[config.mk]
export PLATFORM = asap7
export DESIGN_NAME = sub_seq_64bit
export DESIGN_NICKNAME = d
export VERILOG_FILES = /design/src/rtl/sub_seq_64bit_pkg.sv /design/src/rtl/sub_seq_64bit_slice.sv /design/src/rtl/sub_seq_64bit.sv
export SDC_FILE = /design/constraint.sdc
export NUM_CORES = 1
export LEC_CHECK = 0
export ABC_AREA = 1
export BUFFER_PORTS_ARGS = -buffer_cell BUFx4_ASAP7_75t_R
export CAP_MARGIN = 40
export CORE_MARGIN = 1.2
export CORE_UTILIZATION = 50
export CORNER = BC
export CTS_CLUSTER_SIZE = 14
export DETAILED_ROUTE_END_ITERATION = 6
export PLACE_DENSITY = 0.79
export SYNTH_ARGS = -nofsm -noshare
export SYNTH_HDL_FRONTEND = slang
export SYNTH_SLANG_ARGS = --single-unit
[constraint.sdc]
# times in ps, capacitances in fF
create_clock -name clk -period 1020 [get_ports clk]
set_input_delay 51 -clock clk [delete_from_list [all_inputs] [get_ports clk]]
set_output_delay 51 -clock clk [all_outputs]
set_load 0.5 [all_outputs]
[src/rtl/sub_seq_64bit_pkg.sv]
// Shared definitions for the word-serial subtractor: FSM encoding and
// slice-count / index-width derivations.
package sub_seq_64bit_pkg;

  typedef enum logic [1:0] {
    IDLE = 2'd0,
    RUN  = 2'd1,
    DONE = 2'd2
  } state_t;

  localparam int DEF_WIDTH = 64;
  localparam int DEF_SLICE = 16;

  function automatic int calc_nslice(input int width, input int slice);
    return width / slice;
  endfunction

  // A single-slice build still needs a 1-bit index register.
  function automatic int calc_idx_w(input int nslice);
    return (nslice > 1) ? $clog2(nslice) : 1;
  endfunction

endpackage

[src/rtl/sub_seq_64bit_slice.sv]
// Combinational SLICE-bit ripple adder: s = x + y + cin, cout = carry out.
// The caller supplies the already-inverted subtrahend as y.
module sub_slice
  import sub_seq_64bit_pkg::*;
#(
  parameter int SLICE = DEF_SLICE
) (
  input  logic [SLICE-1:0] x,
  input  logic [SLICE-1:0] y,
  input  logic             cin,
  output logic [SLICE-1:0] s,
  output logic             cout
);

  always_comb begin
    logic c;
    s = '0;
    c = cin;
    for (int unsigned i = 0; i < SLICE; i++) begin
      s[i] = x[i] ^ y[i] ^ c;
      c    = (x[i] & y[i]) | (c & (x[i] ^ y[i]));
    end
    cout = c;
  end

endmodule

[src/rtl/sub_seq_64bit.sv]
// Word-serial subtractor diff = a - b - bin, one SLICE-bit slice per cycle,
// LSB first. Define SUB_SEQ_64BIT_SAT_EN to saturate diff on signed overflow.
module sub_seq_64bit
  import sub_seq_64bit_pkg::*;
#(
  parameter int WIDTH = DEF_WIDTH,
  parameter int SLICE = DEF_SLICE
) (
  input  logic             clk,
  input  logic             rst,
  input  logic             in_valid,
  output logic             in_ready,
  input  logic [WIDTH-1:0] a,
  input  logic [WIDTH-1:0] b,
  input  logic             bin,
  output logic             out_valid,
  input  logic             out_ready,
  output logic [WIDTH-1:0] diff,
  output logic             bout,
  output logic             ovf,
  output logic             zero
);

  localparam int NSLICE = calc_nslice(WIDTH, SLICE);
  localparam int IDX_W  = calc_idx_w(NSLICE);
  localparam logic [IDX_W-1:0] LAST_IDX = IDX_W'(NSLICE - 1);

  if (WIDTH % SLICE != 0) begin : g_bad_slice
    $error("sub_seq_64bit: WIDTH must be a multiple of SLICE");
  end

  state_t state_q, state_d;

  logic [WIDTH-1:0] a_q, b_q, diff_q, raw_diff, res_diff;
  logic [IDX_W-1:0] idx_q;
  logic             carry_q, bout_q, ovf_q, zero_q;
  logic             accept, last, ovf_raw;
  logic [SLICE-1:0] slice_x, slice_y, slice_s;
  logic             slice_cout;

  // Control FSM
  always_ff @(posedge clk) begin
    if (rst) state_q <= IDLE;
    else     state_q <= state_d;
  end

  always_comb begin
    state_d   = state_q;
    in_ready  = 1'b0;
    out_valid = 1'b0;
    accept    = 1'b0;
    case (state_q)
      IDLE: begin
        in_ready = !rst;
        accept   = in_valid && !rst;
        if (accept) state_d = RUN;
      end
      RUN: begin
        if (idx_q == LAST_IDX) state_d = DONE;
      end
      DONE: begin
        out_valid = 1'b1;
        if (out_ready) state_d = IDLE;
      end
      default: state_d = IDLE;
    endcase
  end

  assign last = (state_q == RUN) && (idx_q == LAST_IDX);

  // Single shared slice, steered by the index register
  assign slice_x = a_q[idx_q*SLICE +: SLICE];
  assign slice_y = ~b_q[idx_q*SLICE +: SLICE];

  sub_slice #(
    .SLICE(SLICE)
  ) u_slice (
    .x   (slice_x),
    .y   (slice_y),
    .cin (carry_q),
    .s   (slice_s),
    .cout(slice_cout)
  );

  // Full raw difference as it will look once the current slice is written;
  // on the last slice this lets ovf/zero/saturation resolve on the same edge.
  always_comb begin
    raw_diff = diff_q;
    raw_diff[idx_q*SLICE +: SLICE] = slice_s;
  end

  assign ovf_raw = (a_q[WIDTH-1] != b_q[WIDTH-1]) && (raw_diff[WIDTH-1] != a_q[WIDTH-1]);

`ifdef SUB_SEQ_64BIT_SAT_EN
  always_comb begin
    res_diff = raw_diff;
    if (ovf_raw)
      res_diff = a_q[WIDTH-1] ? {1'b1, {(WIDTH-1){1'b0}}} : {1'b0, {(WIDTH-1){1'b1}}};
  end
`else
  assign res_diff = raw_diff;
`endif

  // Datapath registers
  always_ff @(posedge clk) begin
    if (rst) begin
      a_q     <= '0;
      b_q     <= '0;
      idx_q   <= '0;
      carry_q <= 1'b0;
      diff_q  <= '0;
      bout_q  <= 1'b0;
      ovf_q   <= 1'b0;
      zero_q  <= 1'b0;
    end else if (accept) begin
      a_q     <= a;
      b_q     <= b;
      carry_q <= ~bin;
      idx_q   <= '0;
    end else if (state_q == RUN) begin
      carry_q <= slice_cout;
      idx_q   <= idx_q + 1'b1;
      if (last) begin
        diff_q <= res_diff;
        bout_q <= ~slice_cout;
        ovf_q  <= ovf_raw;
        zero_q <= (res_diff == '0);
      end else begin
        diff_q[idx_q*SLICE +: SLICE] <= slice_s;
      end
    end
  end

  assign diff = diff_q;
  assign bout = bout_q;
  assign ovf  = ovf_q;
  assign zero = zero_q;

endmodule

## Yosys cells after proc, flatten, opt, wreduce, memory -nomap -nowiden

Cells that the tools add are included.

| storage, ports and cells | value |
|---|---|
| flip-flop bits (word level) | 200 |
| input port bits | 133 |
| output and inout bits | 69 |
| logic and storage cells | 128 |

| operators by class | value |
|---|---|
| add/subtract/negate cells | 2 |
| eq/ne operators | 8 |
| shift operators | 4 |
| mux-type cells | 10 |
| bitwise operators | 84 |
| reductions and logical operators | 11 |

Operator list:

| operator | number |
|---|---|
| $shiftx 64x7->16 | 2 |
| $bwmux 64 | 1 |
| $logic_not 64->1 | 1 |
| $shift 16x34->64 const A | 1 |
| $shiftx 16x34->64 | 1 |
| $neg 6->34 | 1 |
| $and 1x1->1 | 32 |
| $xor 1x1->1 | 32 |
| $not 16->16 | 1 |
| $or 1x1->1 | 16 |
| $mux 2 | 3 |
| $pmux 2 s3 | 1 |
| $reduce_and 3->1 | 2 |
| $mux 1 | 5 |
| $eq 2x2->1 const B | 2 |
| $ne 2x2->1 const B | 2 |
| $logic_and 1x1->1 | 3 |
| $not 1->1 | 3 |
| $add 2x1->2 const B | 1 |
| $eq 2x1->1 const B | 1 |
| $logic_not 2->1 | 1 |
| $ne 1x1->1 | 2 |
| $ne 2x1->1 const B | 1 |
| $reduce_and 2->1 | 1 |
| 3 further kinds | 3 |

## Longest topological paths before layout

Gate-level depths: netlist of the first run.

| logic depth | value |
|---|---|
| word-level depth | 38 |
| gate-level depth with buffers | 47 |

## Cells and area by module

A second synthesis of the first run with hierarchy kept.

| unflattened totals | value |
|---|---|
| cells, all modules | 1164 |
| area, all modules | 147.841 sq um |

By module, submodules not included:

| module | instances | cells each | area an instance (sq um) | seq. area each (sq um) |
|---|---|---|---|---|
| sub_seq_64bit | 1 | 1116 | 142.242 | 58.320 |
| sub_slice | 1 | 48 | 5.599 | 0.000 |

## Worst setup path before layout of the first run

Ideal clock, no wire load.

| path | value |
|---|---|
| path kind | register to register |
| from | register idx_q[0] |
| to | register zero_q (netlist: zero) |
| arrival time | 769.9 ps |
| required time | 1010.3 ps |
| path slack | 240.4 ps |
| stages on the path, launching flop included | 48 |
| buffers on the path | 4 |
| clock period less this slack | 779.6 ps |
| cell sequence | DFFHQNx1 > BUFx12f > NOR2x2 > BUFx2 > BUFx2 > BUFx2 > AO22x1 > AOI221x1 > FAx1 > INVx1 > FAx1 > INVx1 > FAx1 > INVx1 > FAx1 > INVx1 > FAx1 > INVx1 > [... 12 more ...] > FAx1 > INVx1 > FAx1 > INVx1 > FAx1 > INVx1 > FAx1 > INVx1 > FAx1 > INVx1 > OAI21x1 > NOR2x1 > NAND2x1 > NOR2x1 > NAND2x1 > NOR2x1 > NAND2x1 > AOI21x1 |

| between the ends | value |
|---|---|
| cells in the longest elaborated chain, start to end | 37 |
| elaborated cells between the ends (all ways) | 88 |

Ends and longest elaborated chain:

| what | line | RTL |
|---|---|---|
| start: declaration | sub_seq_64bit.sv:35 | `logic [IDX_W-1:0] idx_q;` |
| start signal: assignment | sub_seq_64bit.sv:122 | `idx_q <= idx_q + 1'b1;` |
| $shiftx 64x7->16 | sub_seq_64bit.sv:73 | `assign slice_y = ~b_q[idx_q*SLICE +: SLICE];` |
| $not 16->16 | sub_seq_64bit.sv:73 |  |
| $xor 1x1->1 | sub_seq_64bit_slice.sv:20, sub_seq_64bit_slice.sv:21 |  |
| $and 1x1->1 | sub_seq_64bit_slice.sv:21 | `c = (x[i] & y[i]) \| (c & (x[i] ^ y[i]));` |
| $or 1x1->1 | sub_seq_64bit_slice.sv:21 |  |
| $and 1x1->1 | sub_seq_64bit_slice.sv:21 |  |
| $or 1x1->1 | sub_seq_64bit_slice.sv:21 |  |
| $and 1x1->1 | sub_seq_64bit_slice.sv:21 |  |
| [... 21 more ...] | - |  |
| $and 1x1->1 | sub_seq_64bit_slice.sv:21 |  |
| $or 1x1->1 | sub_seq_64bit_slice.sv:21 |  |
| $and 1x1->1 | sub_seq_64bit_slice.sv:21 |  |
| $or 1x1->1 | sub_seq_64bit_slice.sv:21 |  |
| $xor 1x1->1 | sub_seq_64bit_slice.sv:20 | `s[i] = x[i] ^ y[i] ^ c;` |
| $shiftx 16x34->64 | sub_seq_64bit.sv:89 | `raw_diff[idx_q*SLICE +: SLICE] = slice_s;` |
| $bwmux 64 | sub_seq_64bit.sv:89 |  |
| $logic_not 64->1 | sub_seq_64bit.sv:127 | `zero_q <= (res_diff == '0);` |
| end signal: assignment | sub_seq_64bit.sv:127 |  |
| end: declaration | sub_seq_64bit.sv:36 | `logic carry_q, bout_q, ovf_q, zero_q;` |

Parallel ways exist; a longest one is shown, timed or not.
A chain may end at the register's enable or synchronous reset.

## Worst setup path in the final report of the first run

Same ends and word-level chain as after synthesis.

==> results.ini, run 1 <==
[global_route]
grt_pass1_wl_um = 5520
grt_usage = 0.114
grt_max_degree = 91
gr-total-overflow = 0
grt_pass1_vias = 10200

[clocking]
cts-htree-levels = 4
numCtsBuffers = 17
clockBufferDepth = 2
cts_tree = done
cts_resized = 0
postCtsSetupRepairBufs = 0
path_clk_slew_ps = 19
cts.sinks = 200
cts_root_buf = BUFx4
cts_hold_buf = 18
insertion_delay_ps = 69

[logic_synthesis]
synth.avg_cell_area_um2 = 0.127
yosysSeqAreaShare = 0.400
synth_top_area_cell = DFFHQNx1
ys_top_cells_by_area = DFFHQNx1 40%, AO32x1 10%, INVx1 7.5%
synth.top_cell.area_share = 0.400
synth-warning-count = 1
yosysUniqueCellTypes = 28
synth.net_count = 1296
async_flop_share = 0
synth_flop_cell = DFFHQNx1
synth.cell_area_um2 = 146
syn-instance-count = 1147
synth_seq_cells = 200
synth_commonest_cells = 249 x INVx1, 200 x DFFHQNx1, 128 x AO32x1
synth.most_common_cell = INVx1

[cells_and_area]
fin_nets = 1473
fin_area_um2 = 176
nFillCells = 1383
final_cells = 1461
drive_gt1_frac = 0.319
area_growth_pct = 20.7
antennaDiodeCount = 0

[hold_path]
hp-class = in -> reg

[sta]
fin_crit_sh = 0.853
finalWorstPathRequiredPeriod_ps = 870
skew_ps = 8.02
tns_ps = 0
hold_violations = 0
fmax_ghz = 1.15
slew_violations = 0
worst_slew_pin_slew_ps = 177
holdWs_ps = 1.39
grt_setup_unrepaired = no
relSlewSlack = 0.445
finalSetupViolCount = 0

[floorplanning]
fp.dieW_um = 19.5
design.core.area_um2 = 285
die_area_um2 = 379
start_util = 0.512
rows = 62
io-pin-count = 202
dieHeight_um = 19.5

[status]
status = complete, no violations

[worst_setup_path]
startpoint_type = flip-flop
required_ps = 1074
critical_path.top_delay_family = adder cells
cp_num_buf_inv = 17
crit_type = reg -> reg
cp_slowest_cell = DFFHQNx2
end_kind = flip-flop
cpPeakStageDelay_ps = 90
worstPathMaxFanout = 38
arrival_ps = 925

[drt]
drt_iter0_drc = 409
wirelength_um = 3660
wl_per_cell_um = 2.50
vias = 11200
drt_pass1_iterations = 4
drcViolationCount = 0
via_per_inst = 7.68
ant_nets = 0

[flow_run]
maxCapViolCount = 0

[power_and_ir_drop]
powerDensity_nw_per_um2 = 4760
power.switching_mw = 0.293
p_comb_frac = 0.283
power.internal_mw = 0.545
leakage_nw = 110
seqPwrFrac = 0.396
ir_worst_vdd_uv = 1890
switching_share = 0.350
total_power_mw = 0.838
p_clk_frac = 0.321

[place]
place.gp.congestion = 0.589
detailed_place_hpwl_um = 2710
place_inst = 1391
portBuffers = 201
place_area_um2 = 164

==> cell families after synthesis <==
kind of cell	share of synthesized area
AO/OA/AOI/OAI	0.321
adder cells (fa/ha/maj)	0.0224
AND/OR/NAND/NOR	0.123
flip-flops	0.400
buffers and inverters	0.134
==> layout make-up <==
cell class / count / area, um^2 / area share
multi-input cells: 597 / 68.0 / 0.387
flip-flops and latches: 200 / 58.3 / 0.332
repair buffers: 255 / 26.1 / 0.148
inverters: 253 / 11.2 / 0.0638
clock inverters: 14 / 5.00 / 0.0284
well taps: 124 / 3.62 / 0.0205
clock buffers: 18 / 3.60 / 0.0205
==> metal layers <==
layer	track usage	vias up	wire length (um)
M1	-	4221	-
M2	0.252	6006	1220
M3	0.232	863	1830
M4	0.0440	129	479
M5	0.0253	2	123
M6	0	0	1
M7	0	-	0
==> placed cells by master (no fill, tap or decap), drive strengths merged <==
cell	instances
AOI221	16
OAI21	51
AO32	128
BUF	273
INV	254
CKINVDC	13
AND2	6
AO221	16
AOI21	18
AND3	6
AO21	21
OA211	18
AO22	32
NOR2	56
OA21	99
NAND2	94
NAND3	20
DFFHQN	200
FA	16
==> registers in the layout, summed over array words and instances, names as in the netlist <==
register / cells
diff: 64
state_q: 2
carry_q: 1
idx_q: 2
ovf: 1
bout: 1
a_q: 64
b_q: 64
zero: 1
==> stage by stage <==
stage,utilization,setup WS [ps]
after floorplan,-,240
after global placement,0.571,161
after detailed placement,0.577,153
after CTS,0.612,151
after global routing,0.618,106
final,0.618,150
==> worst reg2reg max path, delay by kind of cell (launching register included) <==
family / cells / stage delay (ps)
fa+ha+maj: 16 / 322
buf+inv: 17 / 252
simple gates: 7 / 121
flops: 1 / 90
compound gates: 3 / 76
==> power by group through the flow <==
stage	Clock, mW	Combinational [mW]	Sequential [mW]
detailed placement	0	0.231	0.343
global route	0.277	0.246	0.333
finish	0.269	0.237	0.332
global placement	0	0.227	0.343
floorplan	0	0.177	0.341
CTS	0.269	0.234	0.333
==> path summary, 6_finish.rpt <==
path	slack, ps	to	cells past startpoint	start
setup reg to reg	150	zero	43	idx_q[0]
setup / recovery	150	zero	43	idx_q[0]
hold / removal	1	a_q[6]	2	a[6]
hold reg to reg	42	a_q[36]	2	a_q[36]
No activity file was read; power rests on OpenSTA's default activity.
==> run 2, diff against run 1 <==
--- a/config.mk
+++ b/config.mk
@@ -5,7 +5,6 @@
 export SDC_FILE = /design/constraint.sdc
 export NUM_CORES = 1
 export LEC_CHECK = 0
-export ABC_AREA = 1
 export BUFFER_PORTS_ARGS = -buffer_cell BUFx4_ASAP7_75t_R
 export CAP_MARGIN = 40
 export CORE_MARGIN = 1.2
==> run 2 against run 1 <==
  * Count of clock-buffer cells in the layout rose by 1
  * Via count rose by 1.8%
  * Flip-flop and latch count did not move
  * Sequential share of layout area rose by 0.73 points
  * Utilization fell by 1.5 points
  * Power rose by 6.4%
  * Clock power fell by 4%
  * Largest power group unchanged
==> results.ini, run 2 <==
[sta]
relSlewSlack = 0.410
worst_slew_pin_slew_ps = 189
finalWorstPathRequiredPeriod_ps = 874
hold_violations = 0
finalSetupViolCount = 0
fmax_ghz = 1.14
grt_setup_unrepaired = no
fin_crit_sh = 0.857
tns_ps = 0
skew_ps = 6.06
slew_violations = 0

[power_and_ir_drop]
p_comb_frac = 0.316
ir_worst_vdd_uv = 2240
powerDensity_nw_per_um2 = 5180
seqPwrFrac = 0.394
switching_share = 0.327
p_clk_frac = 0.290
power.switching_mw = 0.292
total_power_mw = 0.892
power.internal_mw = 0.600
leakage_nw = 111

[worst_setup_path]
cp_slowest_cell = DFFHQNx3
cpPeakStageDelay_ps = 94
worstPathMaxFanout = 62
crit_top_cell = FAx1
ff2ff_path_depth = 40
regToRegEndpoint = zero
crit_type = reg -> reg
critical_path.top_delay_family = adder cells
startpoint_type = flip-flop
end_kind = flip-flop
cp_num_buf_inv = 15
r2r_start = idx_q[1]
required_ps = 1076
rrSetupSlack_ps = 146
arrival_ps = 930

[cells_and_area]
fin_nets = 1468
nFillCells = 1493
final_common_cell = BUFx4
final_cell_mix = 202 x BUFx4, 198 x DFFHQNx1, 167 x INVx1, 151 x AO21x1, 151 x OA21x2
final_cells = 1456
drive_gt1_frac = 0.421
area_growth_pct = 17.3
antennaDiodeCount = 0

[floorplanning]
design.core.area_um2 = 286
io-pin-count = 202
die_area_um2 = 382
dieHeight_um = 19.5
start_util = 0.514
rows = 62
fp.dieW_um = 19.5

[logic_synthesis]
synth_commonest_cells = 200 x DFFHQNx1, 167 x INVx1, 151 x AO21x1, 151 x OA21x2, 102 x OA211x2
synth.cell_area_um2 = 147
synth-warning-count = 1
synth.top_cell.area_share = 0.397
ys_top_cells_by_area = DFFHQNx1 40%, OA21x2 10%, AO21x1 9.0%
synth.most_common_cell = DFFHQNx1
synth.avg_cell_area_um2 = 0.125
yosysSeqAreaShare = 0.397
synth_seq_cells = 200
synth_flop_cell = DFFHQNx1
synth_top_area_cell = DFFHQNx1
async_flop_share = 0
synth.net_count = 1325
yosysUniqueCellTypes = 32
syn-instance-count = 1176

[drt]
wl_per_cell_um = 2.53
wirelength_m2_um = 1350
m3_wirelength_um = 1730
drt_pass1_iterations = 4
drt_iter0_drc = 330
wl_m4_um = 455
ant_nets = 0
vias = 11400
wirelength_um = 3690
drcViolationCount = 0
via_per_inst = 7.85

[clocking]
clockBufferDepth = 2
insertion_delay_ps = 66
cts-htree-levels = 4
cts.sinks = 200
cts_tree = done
path_clk_slew_ps = 18
cts_root_buf = BUFx4
numCtsBuffers = 17

[hold_path]
hold_start = a[46]
min_to = a_q[46]
hp-class = in -> reg
holdPathStages = 2

[global_route]
m4_usage = 0.0369
grt_pass1_vias = 10100
grt_max_degree = 83
gr-total-overflow = 0
use_m2 = 0.269
grt.busiest_layer = M2
m3_usage = 0.218
grt_usage = 0.114
grt_pass1_wl_um = 5570

[place]
place_inst = 1417
portBuffers = 201
detailed_place_hpwl_um = 2720
place.gp.congestion = 0.599

[flow_run]
maxCapViolCount = 0

[status]
status = complete, no violations

==> run 2: changes by cell type after synthesis, sizes merged, moves of 33 or more <==
cell	change
NAND2	-33
AO21	+130
OA211	+84
NOR2	-34
AO32	-111
OA21	+52
INV	-83
==> run 2: kinds of logic (layout without fill, tap and decap cells) <==
kind of cell	Yosys count	after routing	share of synthesized area
AOI/OAI and AO/OA	516	516	0.368
xor gates and xnor gates	1	1	0.00109
adders and majority gates	16	16	0.0222
buffers and inverters	271	427	0.106
DFF	200	200	0.397
and+or+nand+nor	172	172	0.105
==> run 2: how the worst max path moves through the flow <==
| stage | start | endpoint | slack [ps] | depth (start not counted) |
|---|---|---|---|---|
| floorplan | idx_q[1] | zero | 182 | 45 |
| global placement | idx_q[1] | zero | 162 | 37 |
| detailed placement | idx_q[1] | zero | 149 | 40 |
| CTS | idx_q[1] | zero | 150 | 40 |
| global route | idx_q[1] | zero | 111 | 40 |
| finish | idx_q[1] | zero | 146 | 40 |
==> run 2: cell type report <==
type,instances,area [um^2],area share
clock inverters,13,1.94,0.0113
repair buffers,225,23.6,0.137
well taps,124,3.62,0.0210
flip-flops and latches,200,58.4,0.339
multi-input cells,705,73.0,0.424
inverters,170,7.48,0.0434
clock buffers,19,4.24,0.0246
==> run 2: layer usage <==
metal	vias to the layer above	part of all wire
M1	4272	-
M2	6080	0.36
M3	916	0.47
M4	156	0.12
M5	0	0.044
M6	0	0
M7	-	0
==> run 2: timing repair <==
action	CTS	global route
hold buffers	0	6
hold endpoints to repair	0	6
gates resized for setup	0	0
setup buffers	0	0
==> run 2: power by group through the flow <==
| stage | logic (mW) | registers, mW | clock network, mW |
|---|---|---|---|
| 2_1_floorplan | 0.214 | 0.355 | 0 |
| 3_3_place_gp | 0.275 | 0.360 | 0 |
| 3_5_place_dp | 0.277 | 0.361 | 0 |
| 4_1_cts | 0.278 | 0.351 | 0.259 |
| 5_1_grt | 0.291 | 0.352 | 0.268 |
| 6_report | 0.282 | 0.351 | 0.259 |
==> run 2: metrics by stage <==
stage,cell area [um^2],worst slack (ps),util,hold slack [ps]
floorplan,147,182,-,44.4
global placement,164,162,0.575,45.5
detailed placement,165,149,0.579,46.0
CTS,171,150,0.600,0.697
global route,172,111,0.603,0.412
finish,172,146,0.603,2.82
==> run 2: worst register-to-register path, delay by kind of cell (launching register included) <==
kind | cells | stage delay (ps)
flops | 1 | 94
compound gates | 4 | 68
simple gates | 5 | 172
fa+ha+maj | 16 | 348
buf+inv | 15 | 182
